[src/rtl/cp0_exc_handler_pkg.sv]
// Shared CP0 definitions: exception type codes, CP0 register addresses and
// Status/Cause bit positions, plus a small classification helper.
package cp0_exc_handler_pkg;

  typedef enum logic [4:0] {
    EXC_INT         = 5'd0,
    EXC_MOD         = 5'd1,
    EXC_TLBL        = 5'd2,
    EXC_TLBS        = 5'd3,
    EXC_ADEL        = 5'd4,
    EXC_ADES        = 5'd5,
    EXC_IBE         = 5'd6,
    EXC_DBE         = 5'd7,
    EXC_SYS         = 5'd8,
    EXC_BP          = 5'd9,
    EXC_RI          = 5'd10,
    EXC_CPU         = 5'd11,
    EXC_OV          = 5'd12,
    EXC_TR          = 5'd13,
    EXC_ADDR_ERR_IF = 5'd30,
    EXC_ERET        = 5'd31
  } exception_type_e;

  localparam logic [4:0] CP0_ADDR_BADVADDR = 5'd8;
  localparam logic [4:0] CP0_ADDR_COUNT    = 5'd9;
  localparam logic [4:0] CP0_ADDR_COMPARE  = 5'd11;
  localparam logic [4:0] CP0_ADDR_STATUS   = 5'd12;
  localparam logic [4:0] CP0_ADDR_CAUSE    = 5'd13;
  localparam logic [4:0] CP0_ADDR_EPC      = 5'd14;

  localparam int unsigned STATUS_IE_BIT  = 32'd0;
  localparam int unsigned STATUS_EXL_BIT = 32'd1;
  localparam int unsigned STATUS_IM_LO   = 32'd8;
  localparam int unsigned STATUS_IM_HI   = 32'd15;
  localparam int unsigned STATUS_BEV_BIT = 32'd22;

  localparam int unsigned CAUSE_EXC_LO   = 32'd2;
  localparam int unsigned CAUSE_EXC_HI   = 32'd6;
  localparam int unsigned CAUSE_IPSW_LO  = 32'd8;
  localparam int unsigned CAUSE_IPSW_HI  = 32'd9;
  localparam int unsigned CAUSE_IPHW_LO  = 32'd10;
  localparam int unsigned CAUSE_IPHW_HI  = 32'd15;
  localparam int unsigned CAUSE_BD_BIT   = 32'd31;

  // Address-error exceptions are the only ones that capture BadVAddr.
  function automatic logic is_addr_err(input logic [4:0] code);
    logic r;
    r = 1'b0;
    case (code)
      EXC_ADEL, EXC_ADES, EXC_ADDR_ERR_IF: r = 1'b1;
      default:                             r = 1'b0;
    endcase
    return r;
  endfunction

endpackage

[src/rtl/cp0_exc_handler_if.sv]
// Commit-side bus into CP0: exception/ERET event plus mtc0 write and mfc0
// read ports. master = pipeline side, slave = CP0 side.
interface cp0_exc_handler_if;
  logic        exc_valid;
  logic [4:0]  exc_type;
  logic [31:0] exc_pc;
  logic        exc_is_ds;
  logic [31:0] exc_badvaddr;
  logic        mtc0_we;
  logic [4:0]  mtc0_addr;
  logic [31:0] mtc0_wdata;
  logic [4:0]  mfc0_addr;
  logic [31:0] mfc0_rdata;

  modport master (
    output exc_valid, exc_type, exc_pc, exc_is_ds, exc_badvaddr,
    output mtc0_we, mtc0_addr, mtc0_wdata, mfc0_addr,
    input  mfc0_rdata
  );

  modport slave (
    input  exc_valid, exc_type, exc_pc, exc_is_ds, exc_badvaddr,
    input  mtc0_we, mtc0_addr, mtc0_wdata, mfc0_addr,
    output mfc0_rdata
  );
endinterface

[src/rtl/cp0_exc_handler_timer.sv]
// cp0_timer: Count/Compare timer. Count advances once every two clocks via
// a tick toggle; counter_int latches on Count == Compare and is cleared
// only by a Compare write. Instantiated only when CP0_TIMER_INT_EN is set.
module cp0_timer (
  input  logic        clk,
  input  logic        rst,
  input  logic        count_we_i,
  input  logic        compare_we_i,
  input  logic [31:0] wdata_i,
  output logic [31:0] count_o,
  output logic [31:0] compare_o,
  output logic        counter_int_o
);

  logic [31:0] count_q, count_d;
  logic [31:0] compare_q, compare_d;
  logic        tick_q, tick_d;
  logic        int_q, int_d;

  // Next-state: Count load clears the tick; Compare write beats a match.
  always_comb begin
    count_d   = count_q;
    tick_d    = ~tick_q;
    compare_d = compare_q;
    int_d     = int_q;
    if (count_we_i) begin
      count_d = wdata_i;
      tick_d  = 1'b0;
    end else if (tick_q) begin
      count_d = count_q + 32'd1;
    end else begin
      count_d = count_q;
    end
    if (compare_we_i) begin
      compare_d = wdata_i;
      int_d     = 1'b0;
    end else if (count_q == compare_q) begin
      int_d = 1'b1;
    end else begin
      int_d = int_q;
    end
  end

  // Timer state register with synchronous reset.
  always_ff @(posedge clk) begin
    if (rst) begin
      count_q   <= 32'd0;
      compare_q <= 32'd0;
      tick_q    <= 1'b0;
      int_q     <= 1'b0;
    end else begin
      count_q   <= count_d;
      compare_q <= compare_d;
      tick_q    <= tick_d;
      int_q     <= int_d;
    end
  end

  assign count_o       = count_q;
  assign compare_o     = compare_q;
  assign counter_int_o = int_q;

endmodule

[src/rtl/cp0_exc_handler.sv]
// cp0_exc_handler: CP0 exception state (Status, Cause, EPC, BadVAddr) with
// mtc0/mfc0 access. An exception/ERET event in the same cycle as an mtc0
// drops the write. Optional Count/Compare timer under macro CP0_TIMER_INT_EN;
// without it Count/Compare read 0 and counter_int is tied low.
module cp0_exc_handler
  import cp0_exc_handler_pkg::*;
(
  input  logic               clk,
  input  logic               rst,
  input  logic [5:0]         ext_int_i,
  cp0_exc_handler_if.slave   bus,
  output logic [31:0]        epc_o,
  output logic               status_ie_o,
  output logic               status_exl_o,
  output logic [5:0]         status_im_o,
  output logic [1:0]         status_im_sw_o,
  output logic [1:0]         cause_ip_sw_o,
  output logic               counter_int_o
);

  logic [31:0] badvaddr_q, badvaddr_d;
  logic [31:0] epc_q, epc_d;
  logic [7:0]  status_im_q, status_im_d;
  logic        status_exl_q, status_exl_d;
  logic        status_ie_q, status_ie_d;
  logic        cause_bd_q, cause_bd_d;
  logic [5:0]  cause_iphw_q, cause_iphw_d;
  logic [1:0]  cause_ipsw_q, cause_ipsw_d;
  logic [4:0]  cause_exc_q, cause_exc_d;

  logic [31:0] count_s;
  logic [31:0] compare_s;
  logic        counter_int_s;
  logic [31:0] status_rd_s;
  logic [31:0] cause_rd_s;
  logic [31:0] rdata_s;
  logic        unused_ext_int_s;

  // ext_int[5] is shared with the timer interrupt slot and is not sampled.
  assign unused_ext_int_s = ext_int_i[5];

`ifdef CP0_TIMER_INT_EN
  logic count_we_s;
  logic compare_we_s;

  assign count_we_s   = bus.mtc0_we && !bus.exc_valid && (bus.mtc0_addr == CP0_ADDR_COUNT);
  assign compare_we_s = bus.mtc0_we && !bus.exc_valid && (bus.mtc0_addr == CP0_ADDR_COMPARE);

  cp0_timer u_timer (
    .clk           (clk),
    .rst           (rst),
    .count_we_i    (count_we_s),
    .compare_we_i  (compare_we_s),
    .wdata_i       (bus.mtc0_wdata),
    .count_o       (count_s),
    .compare_o     (compare_s),
    .counter_int_o (counter_int_s)
  );
`else
  assign count_s       = 32'd0;
  assign compare_s     = 32'd0;
  assign counter_int_s = 1'b0;
`endif

  // Next-state: exception/ERET has priority over mtc0; hw IP sampled always.
  always_comb begin
    badvaddr_d   = badvaddr_q;
    epc_d        = epc_q;
    status_im_d  = status_im_q;
    status_exl_d = status_exl_q;
    status_ie_d  = status_ie_q;
    cause_bd_d   = cause_bd_q;
    cause_ipsw_d = cause_ipsw_q;
    cause_exc_d  = cause_exc_q;
    cause_iphw_d = {counter_int_s, ext_int_i[4:0]};
    if (bus.exc_valid) begin
      if (bus.exc_type == EXC_ERET) begin
        status_exl_d = 1'b0;
      end else begin
        cause_exc_d  = bus.exc_type;
        status_exl_d = 1'b1;
        if (!status_exl_q) begin
          epc_d      = bus.exc_is_ds ? (bus.exc_pc - 32'd4) : bus.exc_pc;
          cause_bd_d = bus.exc_is_ds;
        end else begin
          epc_d      = epc_q;
          cause_bd_d = cause_bd_q;
        end
        if (is_addr_err(bus.exc_type)) begin
          badvaddr_d = bus.exc_badvaddr;
        end else begin
          badvaddr_d = badvaddr_q;
        end
      end
    end else if (bus.mtc0_we) begin
      case (bus.mtc0_addr)
        CP0_ADDR_BADVADDR: badvaddr_d = bus.mtc0_wdata;
        CP0_ADDR_STATUS: begin
          status_im_d  = bus.mtc0_wdata[STATUS_IM_HI:STATUS_IM_LO];
          status_exl_d = bus.mtc0_wdata[STATUS_EXL_BIT];
          status_ie_d  = bus.mtc0_wdata[STATUS_IE_BIT];
        end
        CP0_ADDR_CAUSE:  cause_ipsw_d = bus.mtc0_wdata[CAUSE_IPSW_HI:CAUSE_IPSW_LO];
        CP0_ADDR_EPC:    epc_d = bus.mtc0_wdata;
        default:         badvaddr_d = badvaddr_q;
      endcase
    end else begin
      badvaddr_d = badvaddr_q;
    end
  end

  // CP0 state register; a reset cycle discards any concurrent update.
  always_ff @(posedge clk) begin
    if (rst) begin
      badvaddr_q   <= 32'd0;
      epc_q        <= 32'd0;
      status_im_q  <= 8'd0;
      status_exl_q <= 1'b0;
      status_ie_q  <= 1'b0;
      cause_bd_q   <= 1'b0;
      cause_iphw_q <= 6'd0;
      cause_ipsw_q <= 2'd0;
      cause_exc_q  <= 5'd0;
    end else begin
      badvaddr_q   <= badvaddr_d;
      epc_q        <= epc_d;
      status_im_q  <= status_im_d;
      status_exl_q <= status_exl_d;
      status_ie_q  <= status_ie_d;
      cause_bd_q   <= cause_bd_d;
      cause_iphw_q <= cause_iphw_d;
      cause_ipsw_q <= cause_ipsw_d;
      cause_exc_q  <= cause_exc_d;
    end
  end

  // Assemble architectural Status/Cause words; BEV is hardwired to 1.
  always_comb begin
    status_rd_s                              = 32'd0;
    status_rd_s[STATUS_BEV_BIT]              = 1'b1;
    status_rd_s[STATUS_IM_HI:STATUS_IM_LO]   = status_im_q;
    status_rd_s[STATUS_EXL_BIT]              = status_exl_q;
    status_rd_s[STATUS_IE_BIT]               = status_ie_q;
    cause_rd_s                               = 32'd0;
    cause_rd_s[CAUSE_BD_BIT]                 = cause_bd_q;
    cause_rd_s[CAUSE_IPHW_HI:CAUSE_IPHW_LO]  = cause_iphw_q;
    cause_rd_s[CAUSE_IPSW_HI:CAUSE_IPSW_LO]  = cause_ipsw_q;
    cause_rd_s[CAUSE_EXC_HI:CAUSE_EXC_LO]    = cause_exc_q;
  end

  // Combinational mfc0 read mux; unimplemented addresses read zero.
  always_comb begin
    rdata_s = 32'd0;
    case (bus.mfc0_addr)
      CP0_ADDR_BADVADDR: rdata_s = badvaddr_q;
      CP0_ADDR_COUNT:    rdata_s = count_s;
      CP0_ADDR_COMPARE:  rdata_s = compare_s;
      CP0_ADDR_STATUS:   rdata_s = status_rd_s;
      CP0_ADDR_CAUSE:    rdata_s = cause_rd_s;
      CP0_ADDR_EPC:      rdata_s = epc_q;
      default:           rdata_s = 32'd0;
    endcase
  end

  assign bus.mfc0_rdata = rdata_s;
  assign epc_o          = epc_q;
  assign status_ie_o    = status_ie_q;
  assign status_exl_o   = status_exl_q;
  assign status_im_o    = status_im_q[7:2];
  assign status_im_sw_o = status_im_q[1:0];
  assign cause_ip_sw_o  = cause_ipsw_q;
  assign counter_int_o  = counter_int_s;

endmodule

[src/flat_wrapper.sv]
// flat-port wrapper written by rule: the top's interface ports become plain ports
module cp0_exc_handler_flat import cp0_exc_handler_pkg::*;
  (clk, rst, ext_int_i, epc_o, status_ie_o, status_exl_o, status_im_o, status_im_sw_o, cause_ip_sw_o, counter_int_o, bus_exc_valid, bus_exc_type, bus_exc_pc, bus_exc_is_ds, bus_exc_badvaddr, bus_mtc0_we, bus_mtc0_addr, bus_mtc0_wdata, bus_mfc0_addr, bus_mfc0_rdata);
  cp0_exc_handler_if bus_i ();
  input  logic clk;
  input  logic rst;
  input  logic [5:0] ext_int_i;
  output logic [31:0] epc_o;
  output logic status_ie_o;
  output logic status_exl_o;
  output logic [5:0] status_im_o;
  output logic [1:0] status_im_sw_o;
  output logic [1:0] cause_ip_sw_o;
  output logic counter_int_o;
  input wire logic [$bits(bus_i.exc_valid)-1:0] bus_exc_valid;
  input wire logic [$bits(bus_i.exc_type)-1:0] bus_exc_type;
  input wire logic [$bits(bus_i.exc_pc)-1:0] bus_exc_pc;
  input wire logic [$bits(bus_i.exc_is_ds)-1:0] bus_exc_is_ds;
  input wire logic [$bits(bus_i.exc_badvaddr)-1:0] bus_exc_badvaddr;
  input wire logic [$bits(bus_i.mtc0_we)-1:0] bus_mtc0_we;
  input wire logic [$bits(bus_i.mtc0_addr)-1:0] bus_mtc0_addr;
  input wire logic [$bits(bus_i.mtc0_wdata)-1:0] bus_mtc0_wdata;
  input wire logic [$bits(bus_i.mfc0_addr)-1:0] bus_mfc0_addr;
  output wire logic [$bits(bus_i.mfc0_rdata)-1:0] bus_mfc0_rdata;
  assign bus_i.exc_valid = bus_exc_valid;
  assign bus_i.exc_type = bus_exc_type;
  assign bus_i.exc_pc = bus_exc_pc;
  assign bus_i.exc_is_ds = bus_exc_is_ds;
  assign bus_i.exc_badvaddr = bus_exc_badvaddr;
  assign bus_i.mtc0_we = bus_mtc0_we;
  assign bus_i.mtc0_addr = bus_mtc0_addr;
  assign bus_i.mtc0_wdata = bus_mtc0_wdata;
  assign bus_i.mfc0_addr = bus_mfc0_addr;
  assign bus_mfc0_rdata = bus_i.mfc0_rdata;
  cp0_exc_handler u_core (.clk(clk), .rst(rst), .ext_int_i(ext_int_i), .bus(bus_i), .epc_o(epc_o), .status_ie_o(status_ie_o), .status_exl_o(status_exl_o), .status_im_o(status_im_o), .status_im_sw_o(status_im_sw_o), .cause_ip_sw_o(cause_ip_sw_o), .counter_int_o(counter_int_o));
endmodule
[config.mk]
export PLATFORM = asap7
export DESIGN_NAME = cp0_exc_handler_flat
export DESIGN_NICKNAME = d
export VERILOG_FILES = /design/src/rtl/cp0_exc_handler_pkg.sv /design/src/rtl/cp0_exc_handler_if.sv /design/src/rtl/cp0_exc_handler_timer.sv /design/src/rtl/cp0_exc_handler.sv /design/src/flat_wrapper.sv
export SDC_FILE = /design/constraint.sdc
export NUM_CORES = 1
export LEC_CHECK = 0
export ABC_AREA = 1
export BUFFER_PORTS_ARGS = -buffer_cell BUFx2_ASAP7_75t_R
export CAP_MARGIN = 20
export CORE_MARGIN = 1
export CORE_UTILIZATION = 49
export CORNER = BC
export DETAILED_ROUTE_END_ITERATION = 7
export MAX_ROUTING_LAYER = M5
export PLACE_DENSITY = 0.83
export RECOVER_POWER = 50
export SLEW_MARGIN = 10
export SYNTH_ARGS = -nofsm -noshare
export SYNTH_HDL_FRONTEND = slang
export SYNTH_SLANG_ARGS = --single-unit
[constraint.sdc]
# times in ps, capacitances in fF
create_clock -name clk -period 160 [get_ports clk]
set_input_delay 16 -clock clk [delete_from_list [all_inputs] [get_ports clk]]
set_output_delay 16 -clock clk [all_outputs]
set_load 5 [all_outputs]
-- Yosys cells after proc, flatten, opt, wreduce, memory -nomap -nowiden
Index checks and enable logic that the tools add are counted.
- bits in registers: 88
- output and inout bits: 77
- logic and storage cells: 60
- bits of input ports: 122
- muxes and demuxes: 19
- bitwise gates (word level): 3
- add/sub/neg operators: 1
- reduce and logical (&&, ||, !) cells: 12
- eq/ne operators: 15
- operators with widths (kind ; number):
    two-way mux 32 bit ; 11
    case mux 32 bit (4 select lines) ; 1
    equality test 5 x 4 -> 1 bit (second input constant) ; 8
    subtractor 32 x 3 -> 32 bit (second input constant) ; 1
    equality test 5 x 3 -> 1 bit (second input constant) ; 2
    equality test 5 bit (second input constant) ; 2
    AND reduction 3 bit ; 3
    AND reduction 4 bit ; 2
    nonzero test 2 bit ; 4
    two-way mux 1 bit ; 7
    != test 2 bit (second input constant) ; 2
    AND reduction 2 bit ; 2
    inverter 1 bit ; 3
    OR reduction 3 bit ; 1
    != test 2 x 1 -> 1 bit (second input constant) ; 1

-- Logic depth before layout (Yosys ltp)
Gate-level depths: netlist of run 1.
- depth in word-level cells: 8
- gate-level depth with buffers: 11
- depth with buffers taken out: 10

-- Least setup slack after synthesis of run 1
Ideal clock, no wire load.
- kind: input to output
- start point: in bus_mfc0_addr[0]
- end point: out bus_mfc0_rdata[1]
- stages: 7
- path buffers: 1
- data required time: 144.0 ps
- arrival: 154.5 ps
- slack: -10.5 ps
- cell sequence: NOR2x1 AND3x1 BUFx3 NAND2x1 INVx1 AO22x1 AO21x1
- word-level cells in the longest chain between the ends: 2
- elaborated cells between the ends (all ways): 5
- those cells by class: eq/ne: 4; mux: 1
- RTL lines (element ; line ; source):
    start, declared ; flat_wrapper.sv:23 ; input wire logic [$bits(bus_i.mfc0_addr)-1:0] bus_mfc0_addr;
    equality test 5 x 4 -> 1 bit ; cp0_exc_handler.sv:154 ; case (bus.mfc0_addr)
    case mux 32 bit (4 select lines) (*) ; cp0_exc_handler.sv:154 ;
    end, declared ; flat_wrapper.sv:24 ; output wire logic [$bits(bus_i.mfc0_rdata)-1:0] bus_mfc0_rdata;
Every way passes the cells marked *; elsewhere a longest branch is shown, timed or not.

-- Final worst setup path of run 1
- start point: reg u_core.epc_q[10] (netlist: u_core.epc_o[10])
- end point: out bus_mfc0_rdata[10]
- word-level cells in the longest chain between the ends: 1
- RTL lines (element ; line ; source):
    start, declared ; cp0_exc_handler.sv:22 ; logic [31:0] epc_q, epc_d;
    start signal, assigned ; cp0_exc_handler.sv:126 ; epc_q <= epc_d;
    case mux 32 bit (4 select lines) ; cp0_exc_handler.sv:154 ;
Every way passes these cells.

==> flow_metrics.env, run 1 <==
export IMPL_final_common_cell="BUFx2"
export IMPL_core_area_um2=184
export IMPL_htreeDepth=3
export IMPL_wl_m4_um=319
export IMPL_grt_pass1_vias=8552
export IMPL_clkLatencyLatePin_ps=50
export IMPL_die_width_um=15.7
export IMPL_path_clk_slew_ps=22
export IMPL_yosysTopAreaCell="DFFHQNx1"
export IMPL_min_period_over_period_pct=110
export IMPL_vias_per_cell=6.83
export IMPL_die_area_um2=246
export IMPL_stdcell_count=1352
export IMPL_grt_usage_pct=17.4
export IMPL_min_path_cells=5
export IMPL_clockBufferDepth=2
export IMPL_rsz0062_at_grt="true"
export IMPL_dpl_cell_area_um2=115
export IMPL_wl_per_cell_um=2.13
export IMPL_dpl_hpwl_um=1960
export IMPL_critical_path_endpoint_type="primary output"
export IMPL_final_hold_violation_count=0
export IMPL_power_switching_mw=0.779
export IMPL_boundaryPins=199
export IMPL_port_buffers=196
export IMPL_violations="negative setup slack"
export IMPL_worst_pin_slew_ps=111
export IMPL_rrSetupSlack_ps=-13
export IMPL_path_max_fanout=2
export IMPL_final_util_pct=73.2
export IMPL_cts_root_buf="BUFx4"
export IMPL_worstPathRequired_ps=144
export IMPL_dp_slack_ps=-17.5
export IMPL_drtPass1Iterations=5
export IMPL_initial_core_util_pct=49.9
export IMPL_drive_gt1_share_pct=50.7
export IMPL_synth_area_um2=91.7
export IMPL_hp_start="bus_exc_badvaddr[5]"
export IMPL_vdd_ir_drop_max_mv=6.92
export IMPL_start_kind="register"
export IMPL_final_nets=1369
export IMPL_r2r_start="u_core.status_exl_o"
export IMPL_path_class="reg2out"
export IMPL_fmax_mhz=5660
export IMPL_synth_top_area_share_pct=27.7
export IMPL_grt_max_degree=37
export IMPL_seq_area_frac_synth_pct=27.7
export IMPL_cts_tree="built"
export IMPL_skew_ps=4.53
export IMPL_yosys_register_bits=87
export IMPL_hp_class="in2reg"
export IMPL_m2Wirelength_um=936
export IMPL_crit_start="u_core.epc_o[10]"
export IMPL_vias=9228
export IMPL_p_leak_nw=86.8
export IMPL_final_cell_mix="BUFx2, BUFx3, AOI21x1"
export IMPL_antenna_cells=0
export IMPL_drtIter0Drc=148
export IMPL_fin_crit_ps=177
export IMPL_top_layer="M5"
export IMPL_crit_arrival_ps=161
export IMPL_remaining_drc_errors=0
export IMPL_die_h_um=15.7
export IMPL_p_seq_share_pct=38.4
export IMPL_dp_cells=1146
export IMPL_fillers=785
export IMPL_final_cell_area_um2=135
export IMPL_p_comb_share_pct=34.2
export IMPL_clkPwrFrac_pct=27.5
export IMPL_status="finished, violations left"
export IMPL_ant_nets=0
export IMPL_power_mw=2.36
export IMPL_power_internal_mw=1.58
export IMPL_p_per_area_mw_per_mm2=17500
export IMPL_worst_slack_ps=-16.6
export IMPL_synth_fp_nets=916
export IMPL_overflow=0
export IMPL_wl_m3_um=1460
export IMPL_area_growth_pct=46.7
export IMPL_swShare_pct=33.1
export IMPL_cts_buffers_inserted=9
export IMPL_reg2reg_depth=7
export IMPL_synth_warnings=1
export IMPL_drv_slew=0
export IMPL_max_cap_violations=0
export IMPL_synth_cell_type_count=34
export IMPL_max_slew_margin_rel_pct=65.4
export IMPL_syn_avg_cell_area_um2=0.116
export IMPL_std_cell_rows=50
export IMPL_grt_pass1_wl_um=4210
export IMPL_numClockSinks=87
export IMPL_synthTopCellsByArea="DFFHQNx1, AOI21x1, OAI21x1"
export IMPL_drt_wl_total_um=2870
export IMPL_gp_congestion=0.648
export IMPL_setup_viol_count_final=55
export IMPL_syn_inst=794
layer usage:
layer	GRT usage, %	vias to the layer above
M5	4.97	0
M4	2.26	163
M6	-	0
M2	28.8	4787
M3	28.6	736
M1	-	3542
M7	-	-
layout make-up:
| type | count | area [um2] | area share (%) |
|---|---|---|---|
| clock inverter | 3 | 0.539 | 0.401 |
| clock buffer | 13 | 1.90 | 1.41 |
| inverter | 117 | 5.55 | 4.13 |
| sequential | 87 | 25.4 | 18.9 |
| timing repair buffer | 484 | 39.8 | 29.6 |
| tap | 100 | 2.92 | 2.17 |
| tie | 1 | 0.0437 | 0.0325 |
| multi-input combinational | 547 | 58.4 | 43.4 |
cells in the mapped netlist, drive strengths merged:
cell    count
AOI21     124
INV       117
DFFHQN     87
NOR2       86
OAI21      72
NAND2      65
AND2       50
BUF        44
OA21       31
AO21       25
AND3       17
AO32       17
NAND3       8
AO221       7
AO22        6
AOI211      6
OR4         6
OR2         5
NOR3        4
OA211       3
OR5         3
XOR2        3
AOI22       2
OR3         2
XNOR2       2
AND4        1
TIELO       1
worst max-delay path, stage by stage, from the launching register on:
cell	delay, ps
DFFHQNx1	43
INVx1	12
AND3x1	15
OR4x1	23
BUFx3	18
flip-flops by register name (all words and copies together), names as in the netlist, 2 cells and up:
register,count
u_core.cause_ip_sw_o,2
u_core.epc_o,32
u_core.cause_iphw_q,5
u_core.cause_exc_q,5
u_core.badvaddr_q,32
u_core.status_im_q,8
cells by family after synthesis:
| family | share of synthesized area, % |
|---|---|
| compound gates | 36.7 |
| xor+xnor | 0.874 |
| buf+inv | 9.54 |
| flops | 27.7 |
| other cells | 0.0477 |
| simple gates | 25.2 |
what timing repair did:
item	in CTS	in global routing
endpoints found under the setup margin	32	63
hold endpoints to repair	80	2
gates cloned	0	5
hold buffers	143	2
setup buffers	24	16
pin swaps	21	35
gates resized for setup	28	76
stage by stage:
stage	TNS [ps]	hold WS (ps)
final	-479	1.46
after global routing	-667	1.18
after CTS	-318	0.0831
after detailed placement	-1060	29.9
after global placement	-885	29.8
after floorplan	0	18.2
worst paths after layout:
path,end
min reg2reg,u_core.epc_o[0]
max,bus_mfc0_rdata[10]
min,u_core.badvaddr_q[5]
max reg2reg,u_core.epc_o[3]
power groups by stage:
| stage | sequential, mW | clock [mW] | combinational (mW) |
|---|---|---|---|
| global route | 0.905 | 0.663 | 0.830 |
| finish | 0.903 | 0.647 | 0.804 |
| floorplan | 0.931 | 0 | 0.423 |
| CTS | 0.900 | 0.637 | 0.749 |
| detailed placement | 0.933 | 0 | 0.642 |
| global placement | 0.933 | 0 | 0.635 |
(Power assumes the default switching activity.)
==> inputs of run 2 (changes only) <==
--- a/config.mk
+++ b/config.mk
@@ -9,11 +9,11 @@
 export BUFFER_PORTS_ARGS = -buffer_cell BUFx2_ASAP7_75t_R
 export CAP_MARGIN = 20
 export CORE_MARGIN = 1
-export CORE_UTILIZATION = 49
+export CORE_UTILIZATION = 59
 export CORNER = BC
 export DETAILED_ROUTE_END_ITERATION = 7
 export MAX_ROUTING_LAYER = M5
-export PLACE_DENSITY = 0.83
+export PLACE_DENSITY = 0.93
 export RECOVER_POWER = 50
 export SLEW_MARGIN = 10
 export SYNTH_ARGS = -nofsm -noshare
==> constraint.sdc (replaced) <==
# times in ps, capacitances in fF
create_clock -name clk -period 220 [get_ports clk]
set_input_delay 22 -clock clk [delete_from_list [all_inputs] [get_ports clk]]
set_output_delay 22 -clock clk [all_outputs]
set_load 5 [all_outputs]
==> flow_metrics.env, run 2 (synthesis results as in run 1) <==
export IMPL_tns_ps=0
export IMPL_remaining_drc_errors=0
export IMPL_clockBufferDepth=2
export IMPL_fillers=672
export IMPL_multi_input_area_um2=57.6
export IMPL_max_slew_margin_rel_pct=30.0
export IMPL_boundaryPins=199
export IMPL_swShare_pct=32.2
export IMPL_core_area_um2=151
export IMPL_drv_slew=0
export IMPL_rrSetupSlack_ps=41
export IMPL_cts_root_buf="BUFx4"
export IMPL_std_cell_rows=45
export IMPL_dp_cells=1057
export IMPL_wl_per_cell_um=2.11
export IMPL_timing_hold_ws_ps=2.24
export IMPL_critPathTopFamily="buffers and inverters"
export IMPL_area_growth_pct=28.7
export IMPL_r2r_start="u_core.status_exl_o"
export IMPL_path_cells="BUFx2 -> NOR2x1 -> AND3x1 -> NAND2x1 -> INVx1 -> AOI22x1 -> OA21x2 -> OAI21x1 -> BUFx2"
export IMPL_p_per_area_mw_per_mm2=13800
export IMPL_seq_area_um2=25.4
export IMPL_die_area_um2=209
export IMPL_path_max_fanout=7
export IMPL_numClockSinks=87
export IMPL_hp_class="in2reg"
export IMPL_start_kind="input port"
export IMPL_gp_congestion=0.609
export IMPL_status="finished, final reports clean"
export IMPL_post_cts_resized=0
export IMPL_final_hold_violation_count=0
export IMPL_fmax_mhz=4830
export IMPL_vias=8488
export IMPL_path_class="in2out"
export IMPL_max_cap_violations=0
export IMPL_htreeDepth=3
export IMPL_path_clk_slew_ps=20
export IMPL_grt_pass1_wl_um=3930
export IMPL_power_switching_mw=0.524
export IMPL_p_seq_share_pct=40.3
export IMPL_grt_pass1_vias=8008
export IMPL_die_width_um=14.5
export IMPL_timing_rr_end="u_core.epc_o[0]"
export IMPL_crit_slowest_cell="AND3x1"
export IMPL_grt_usage_pct=19.0
export IMPL_crit_cells=9
export IMPL_drive_gt1_share_pct=41.2
export IMPL_final_common_cell="BUFx2"
export IMPL_critical_path_endpoint_type="primary output"
export IMPL_worstPathRequired_ps=198
export IMPL_crit_start="bus_mfc0_addr[0]"
export IMPL_port_buffers=196
export IMPL_critical_path_most_common_cell="BUFx2"
export IMPL_power_internal_mw=1.10
export IMPL_cts_tree="built"
export IMPL_grt_max_degree=56
export IMPL_postCtsSetupRepairBufs=0
export IMPL_final_cell_mix="BUFx2, AOI21x1, INVx1"
export IMPL_die_h_um=14.5
export IMPL_crit_arrival_ps=185
export IMPL_p_comb_share_pct=30.0
export IMPL_antenna_cells=0
export IMPL_fin_crit_ps=207
export IMPL_drtPass1Iterations=4
export IMPL_vias_per_cell=7.13
export IMPL_stdcell_count=1191
export IMPL_overflow=0
export IMPL_endpoint="bus_mfc0_rdata[12]"
export IMPL_clkPwrFrac_pct=29.6
export IMPL_clkLatencyLatePin_ps=50
export IMPL_ant_nets=0
export IMPL_slowest_delay_ps=27
export IMPL_reg2reg_depth=6
export IMPL_vdd_ir_drop_max_mv=5.17
export IMPL_min_period_over_period_pct=94.1
export IMPL_dpl_hpwl_um=1810
export IMPL_rsz0062_at_grt="false"
export IMPL_initial_core_util_pct=60.8
export IMPL_drt_wl_total_um=2520
export IMPL_worst_pin_slew_ps=224
export IMPL_cts_buffers_inserted=9
export IMPL_p_leak_nw=70.0
export IMPL_drtIter0Drc=117
export IMPL_worst_path_buf_inv=3
export IMPL_final_util_pct=78.2
export IMPL_skew_ps=3.81
export IMPL_final_nets=1218
export IMPL_setup_viol_count_final=0
[run 2: cell types whose count changed in the layout (fill, tap and decap cells not counted), sizes merged]
| cell | previous run | this run |
|---|---|---|
| NAND2 | 66 | 65 |
| AND2 | 51 | 50 |
| BUF | 497 | 349 |
| CKINVDC | 1 | 0 |
[run 2: routing by layer]
metal	wire length [um]	global-route usage, %
M2	799	30.5
M3	1270	31.0
M4	298	3.51
M5	150	5.89
M6	0	-
M7	0	-
[run 2: worst min-delay path: cells and delay by family]
family | cells | cell delay, ps
buf+inv | 2 | 25
compound gates | 2 | 17
[run 2: layout make-up]
type	count	area share, %
clock inverter	2	0.148
tie	1	0.0371
inverter	117	4.41
multi-input combinational	545	48.8
timing repair buffer	335	21.1
tap	90	2.22
clock buffer	14	1.80
sequential	87	21.5
[run 2: power by group through the flow]
stage               combinational (mW)  clock, mW  sequential, mW
finish                           0.489      0.483           0.657
CTS                              0.477      0.478           0.656
global route                     0.505      0.496           0.658
detailed placement               0.428          0           0.679
global placement                 0.423          0           0.678
floorplan                        0.306          0           0.677
[run 2: timing repair]
| item | in CTS | in global routing |
|---|---|---|
| hold buffers | 114 | 4 |
| endpoints found under the setup margin | 0 | 0 |
| hold endpoints to repair | 78 | 4 |
[run 2: through the flow]
step	setup slack [ps]	total power, mW	cell area, um2
after floorplan	37.5	0.983	91.7
after global placement	22.8	1.10	107
after detailed placement	21.5	1.11	107
after CTS	21.2	1.61	118
after global routing	11.6	1.66	118
final	13.0	1.63	118
[run 2: worst min path at each step]
stage	startpoint	endpoint	slack, ps	cells past startpoint
2_1_floorplan	ext_int_i[0]	u_core.cause_iphw_q[0]	24	1
3_3_place_gp	ext_int_i[1]	u_core.cause_iphw_q[1]	36	2
3_5_place_dp	ext_int_i[3]	u_core.cause_iphw_q[3]	36	2
4_1_cts	bus_mtc0_wdata[9]	u_core.cause_ip_sw_o[1]	0.2	4
5_1_grt	bus_mtc0_wdata[23]	u_core.epc_o[23]	0.06	4
6_report	bus_mtc0_wdata[27]	u_core.epc_o[27]	2	4
==> inputs of run 3 (changes only) <==
--- a/config.mk
+++ b/config.mk
@@ -6,7 +6,7 @@
 export NUM_CORES = 1
 export LEC_CHECK = 0
 export ABC_AREA = 1
-export BUFFER_PORTS_ARGS = -buffer_cell BUFx2_ASAP7_75t_R
+export BUFFER_PORTS_ARGS = -buffer_cell BUFx4_ASAP7_75t_R
 export CAP_MARGIN = 20
 export CORE_MARGIN = 1
 export CORE_UTILIZATION = 59
@@ -15,6 +15,7 @@
 export MAX_ROUTING_LAYER = M5
 export PLACE_DENSITY = 0.93
 export RECOVER_POWER = 50
+export REMOVE_ABC_BUFFERS = 1
 export SLEW_MARGIN = 10
 export SYNTH_ARGS = -nofsm -noshare
 export SYNTH_HDL_FRONTEND = slang
==> flow_metrics.env, run 3 (synthesis results as in run 1) <==
export IMPL_std_cell_rows=45
export IMPL_drive_gt1_share_pct=38.8
export IMPL_grt_pass1_wl_um=3750
export IMPL_grt_pass1_vias=7624
export IMPL_drtPass1Iterations=4
export IMPL_initial_core_util_pct=60.8
export IMPL_status="finished, final reports clean"
export IMPL_worstPathRequired_ps=198
export IMPL_remaining_drc_errors=0
export IMPL_setup_viol_count_final=0
export IMPL_numClockSinks=87
export IMPL_port_buffers=196
export IMPL_core_area_um2=151
export IMPL_final_nets=1175
export IMPL_worst_pin_slew_ps=131
export IMPL_crit_arrival_ps=191
export IMPL_dp_cells=1060
export IMPL_die_h_um=14.5
export IMPL_grt_usage_pct=18.0
export IMPL_swShare_pct=32.7
export IMPL_drt_wl_total_um=2360
export IMPL_path_max_fanout=7
export IMPL_critical_path_endpoint_type="primary output"
export IMPL_p_comb_share_pct=31.9
export IMPL_p_seq_share_pct=42.0
export IMPL_drtIter0Drc=122
export IMPL_ant_nets=0
export IMPL_wl_m3_um=1110
export IMPL_max_cap_violations=0
export IMPL_gp_congestion=0.687
export IMPL_dpl_hpwl_um=1810
export IMPL_die_width_um=14.5
export IMPL_start_kind="input port"
export IMPL_clkPwrFrac_pct=26.0
export IMPL_fmax_mhz=4690
export IMPL_final_hold_violation_count=0
export IMPL_min_path_cells=4
export IMPL_clkLatencyLatePin_ps=48
export IMPL_cts_tree="built"
export IMPL_wl_per_cell_um=2.06
export IMPL_power_mw=1.56
export IMPL_cts_root_buf="BUFx4"
export IMPL_final_cell_mix="BUFx4, AOI21x1, INVx1"
export IMPL_p_leak_nw=73.7
export IMPL_wl_m4_um=327
export IMPL_hp_class="in2reg"
export IMPL_overflow=0
export IMPL_fin_crit_ps=213
export IMPL_area_growth_pct=30.7
export IMPL_final_common_cell="BUFx4"
export IMPL_boundaryPins=199
export IMPL_antenna_cells=0
export IMPL_rsz0062_at_grt="false"
export IMPL_power_switching_mw=0.511
export IMPL_p_per_area_mw_per_mm2=13000
export IMPL_skew_ps=2.29
export IMPL_m2Wirelength_um=811
export IMPL_vdd_ir_drop_max_mv=4.96
export IMPL_reg2reg_depth=6
export IMPL_cts_buffers_inserted=9
export IMPL_path_class="in2out"
export IMPL_vias=8024
export IMPL_postCtsSetupRepairBufs=0
export IMPL_die_area_um2=209
export IMPL_clockBufferDepth=2
export IMPL_min_period_over_period_pct=96.9
export IMPL_drv_slew=0
export IMPL_vias_per_cell=6.99
export IMPL_stdcell_count=1148
export IMPL_htreeDepth=3
export IMPL_power_internal_mw=1.05
export IMPL_max_slew_margin_rel_pct=59.1
export IMPL_grt_max_degree=37
export IMPL_path_clk_slew_ps=21
-- run 3: changes by cell type in the layout (fill, tap and decap cells not counted) --
cell	change
BUFx6f	-3
BUFx12	-1
INVx5	+1
BUFx2	-235
BUFx24	-1
BUFx4f	+1
BUFx4	+195
-- run 3: final timing paths --
check | from | slack [ps] | endpoint
setup / recovery | bus_mfc0_addr[0] | 7 | bus_mfc0_rdata[12]
hold / removal | bus_exc_badvaddr[25] | 1 | u_core.badvaddr_q[25]
setup reg to reg | u_core.status_exl_o | 50 | u_core.epc_o[21]
hold reg to reg | u_core.epc_o[2] | 37 | u_core.epc_o[2]
-- run 3: through the flow --
stage / hold WS (ps) / setup WS, ps / utilization (%) / TNS (ps) / cell area [um2]
3_3_place_gp: 36.0 / 13.0 / 75.0 / 0 / 113
5_1_grt: 0.244 / 5.13 / 79.5 / 0 / 120
3_5_place_dp: 36.5 / 11.4 / 75.0 / 0 / 113
4_1_cts: 0.00316 / 10.8 / 79.1 / 0 / 119
2_1_floorplan: 16.7 / -205 / - / -11961 / 88.2
6_report: 1.45 / 6.92 / 79.5 / 0 / 120
-- run 3: per-layer routing --
| metal | GRT usage, % | share of wire, % | vias to the layer above |
|---|---|---|---|
| M1 | - | - | 3152 |
| M2 | 29.9 | 34 | 4186 |
| M3 | 27.6 | 47 | 590 |
| M4 | 5.15 | 14 | 96 |
| M5 | 4.72 | 4.7 | 0 |
| M6 | - | 0 | 0 |
| M7 | - | 0 | - |
-- run 3: worst max-delay path, cell delays in order --
cell     delay (ps)
BUFx4            16
NOR2x1           11
AND3x1           20
NAND2x1          22
INVx1            29
AOI22x1          18
OA21x2           19
OAI21x1           8
BUFx4            22
-- run 3: power groups by stage --
stage          sequential (mW)  clock (mW)  combinational [mW]
5_1_grt                  0.657       0.424               0.518
6_report                 0.656       0.406               0.498
4_1_cts                  0.656       0.404               0.492
3_3_place_gp             0.678           0               0.463
3_5_place_dp             0.679           0               0.467
2_1_floorplan            0.677           0               0.309
-- run 3: final cells by class --
type	count	area, um2
Inverter	117	5.21
Fill cell	714	31.0
Multi-Input combinational cell	545	57.6
Clock buffer	13	1.57
Clock inverter	3	0.277
Tap cell	90	2.62
Timing Repair Buffer	292	27.3
Sequential cell	87	25.4
Tie cell	1	0.0437
-- run 3: repair_timing --
item / CTS / global route
endpoints found under the setup margin: 0 / 0
hold buffers: 59 / 13
resized for setup: 0 / 0
endpoints found under the hold margin: 72 / 13
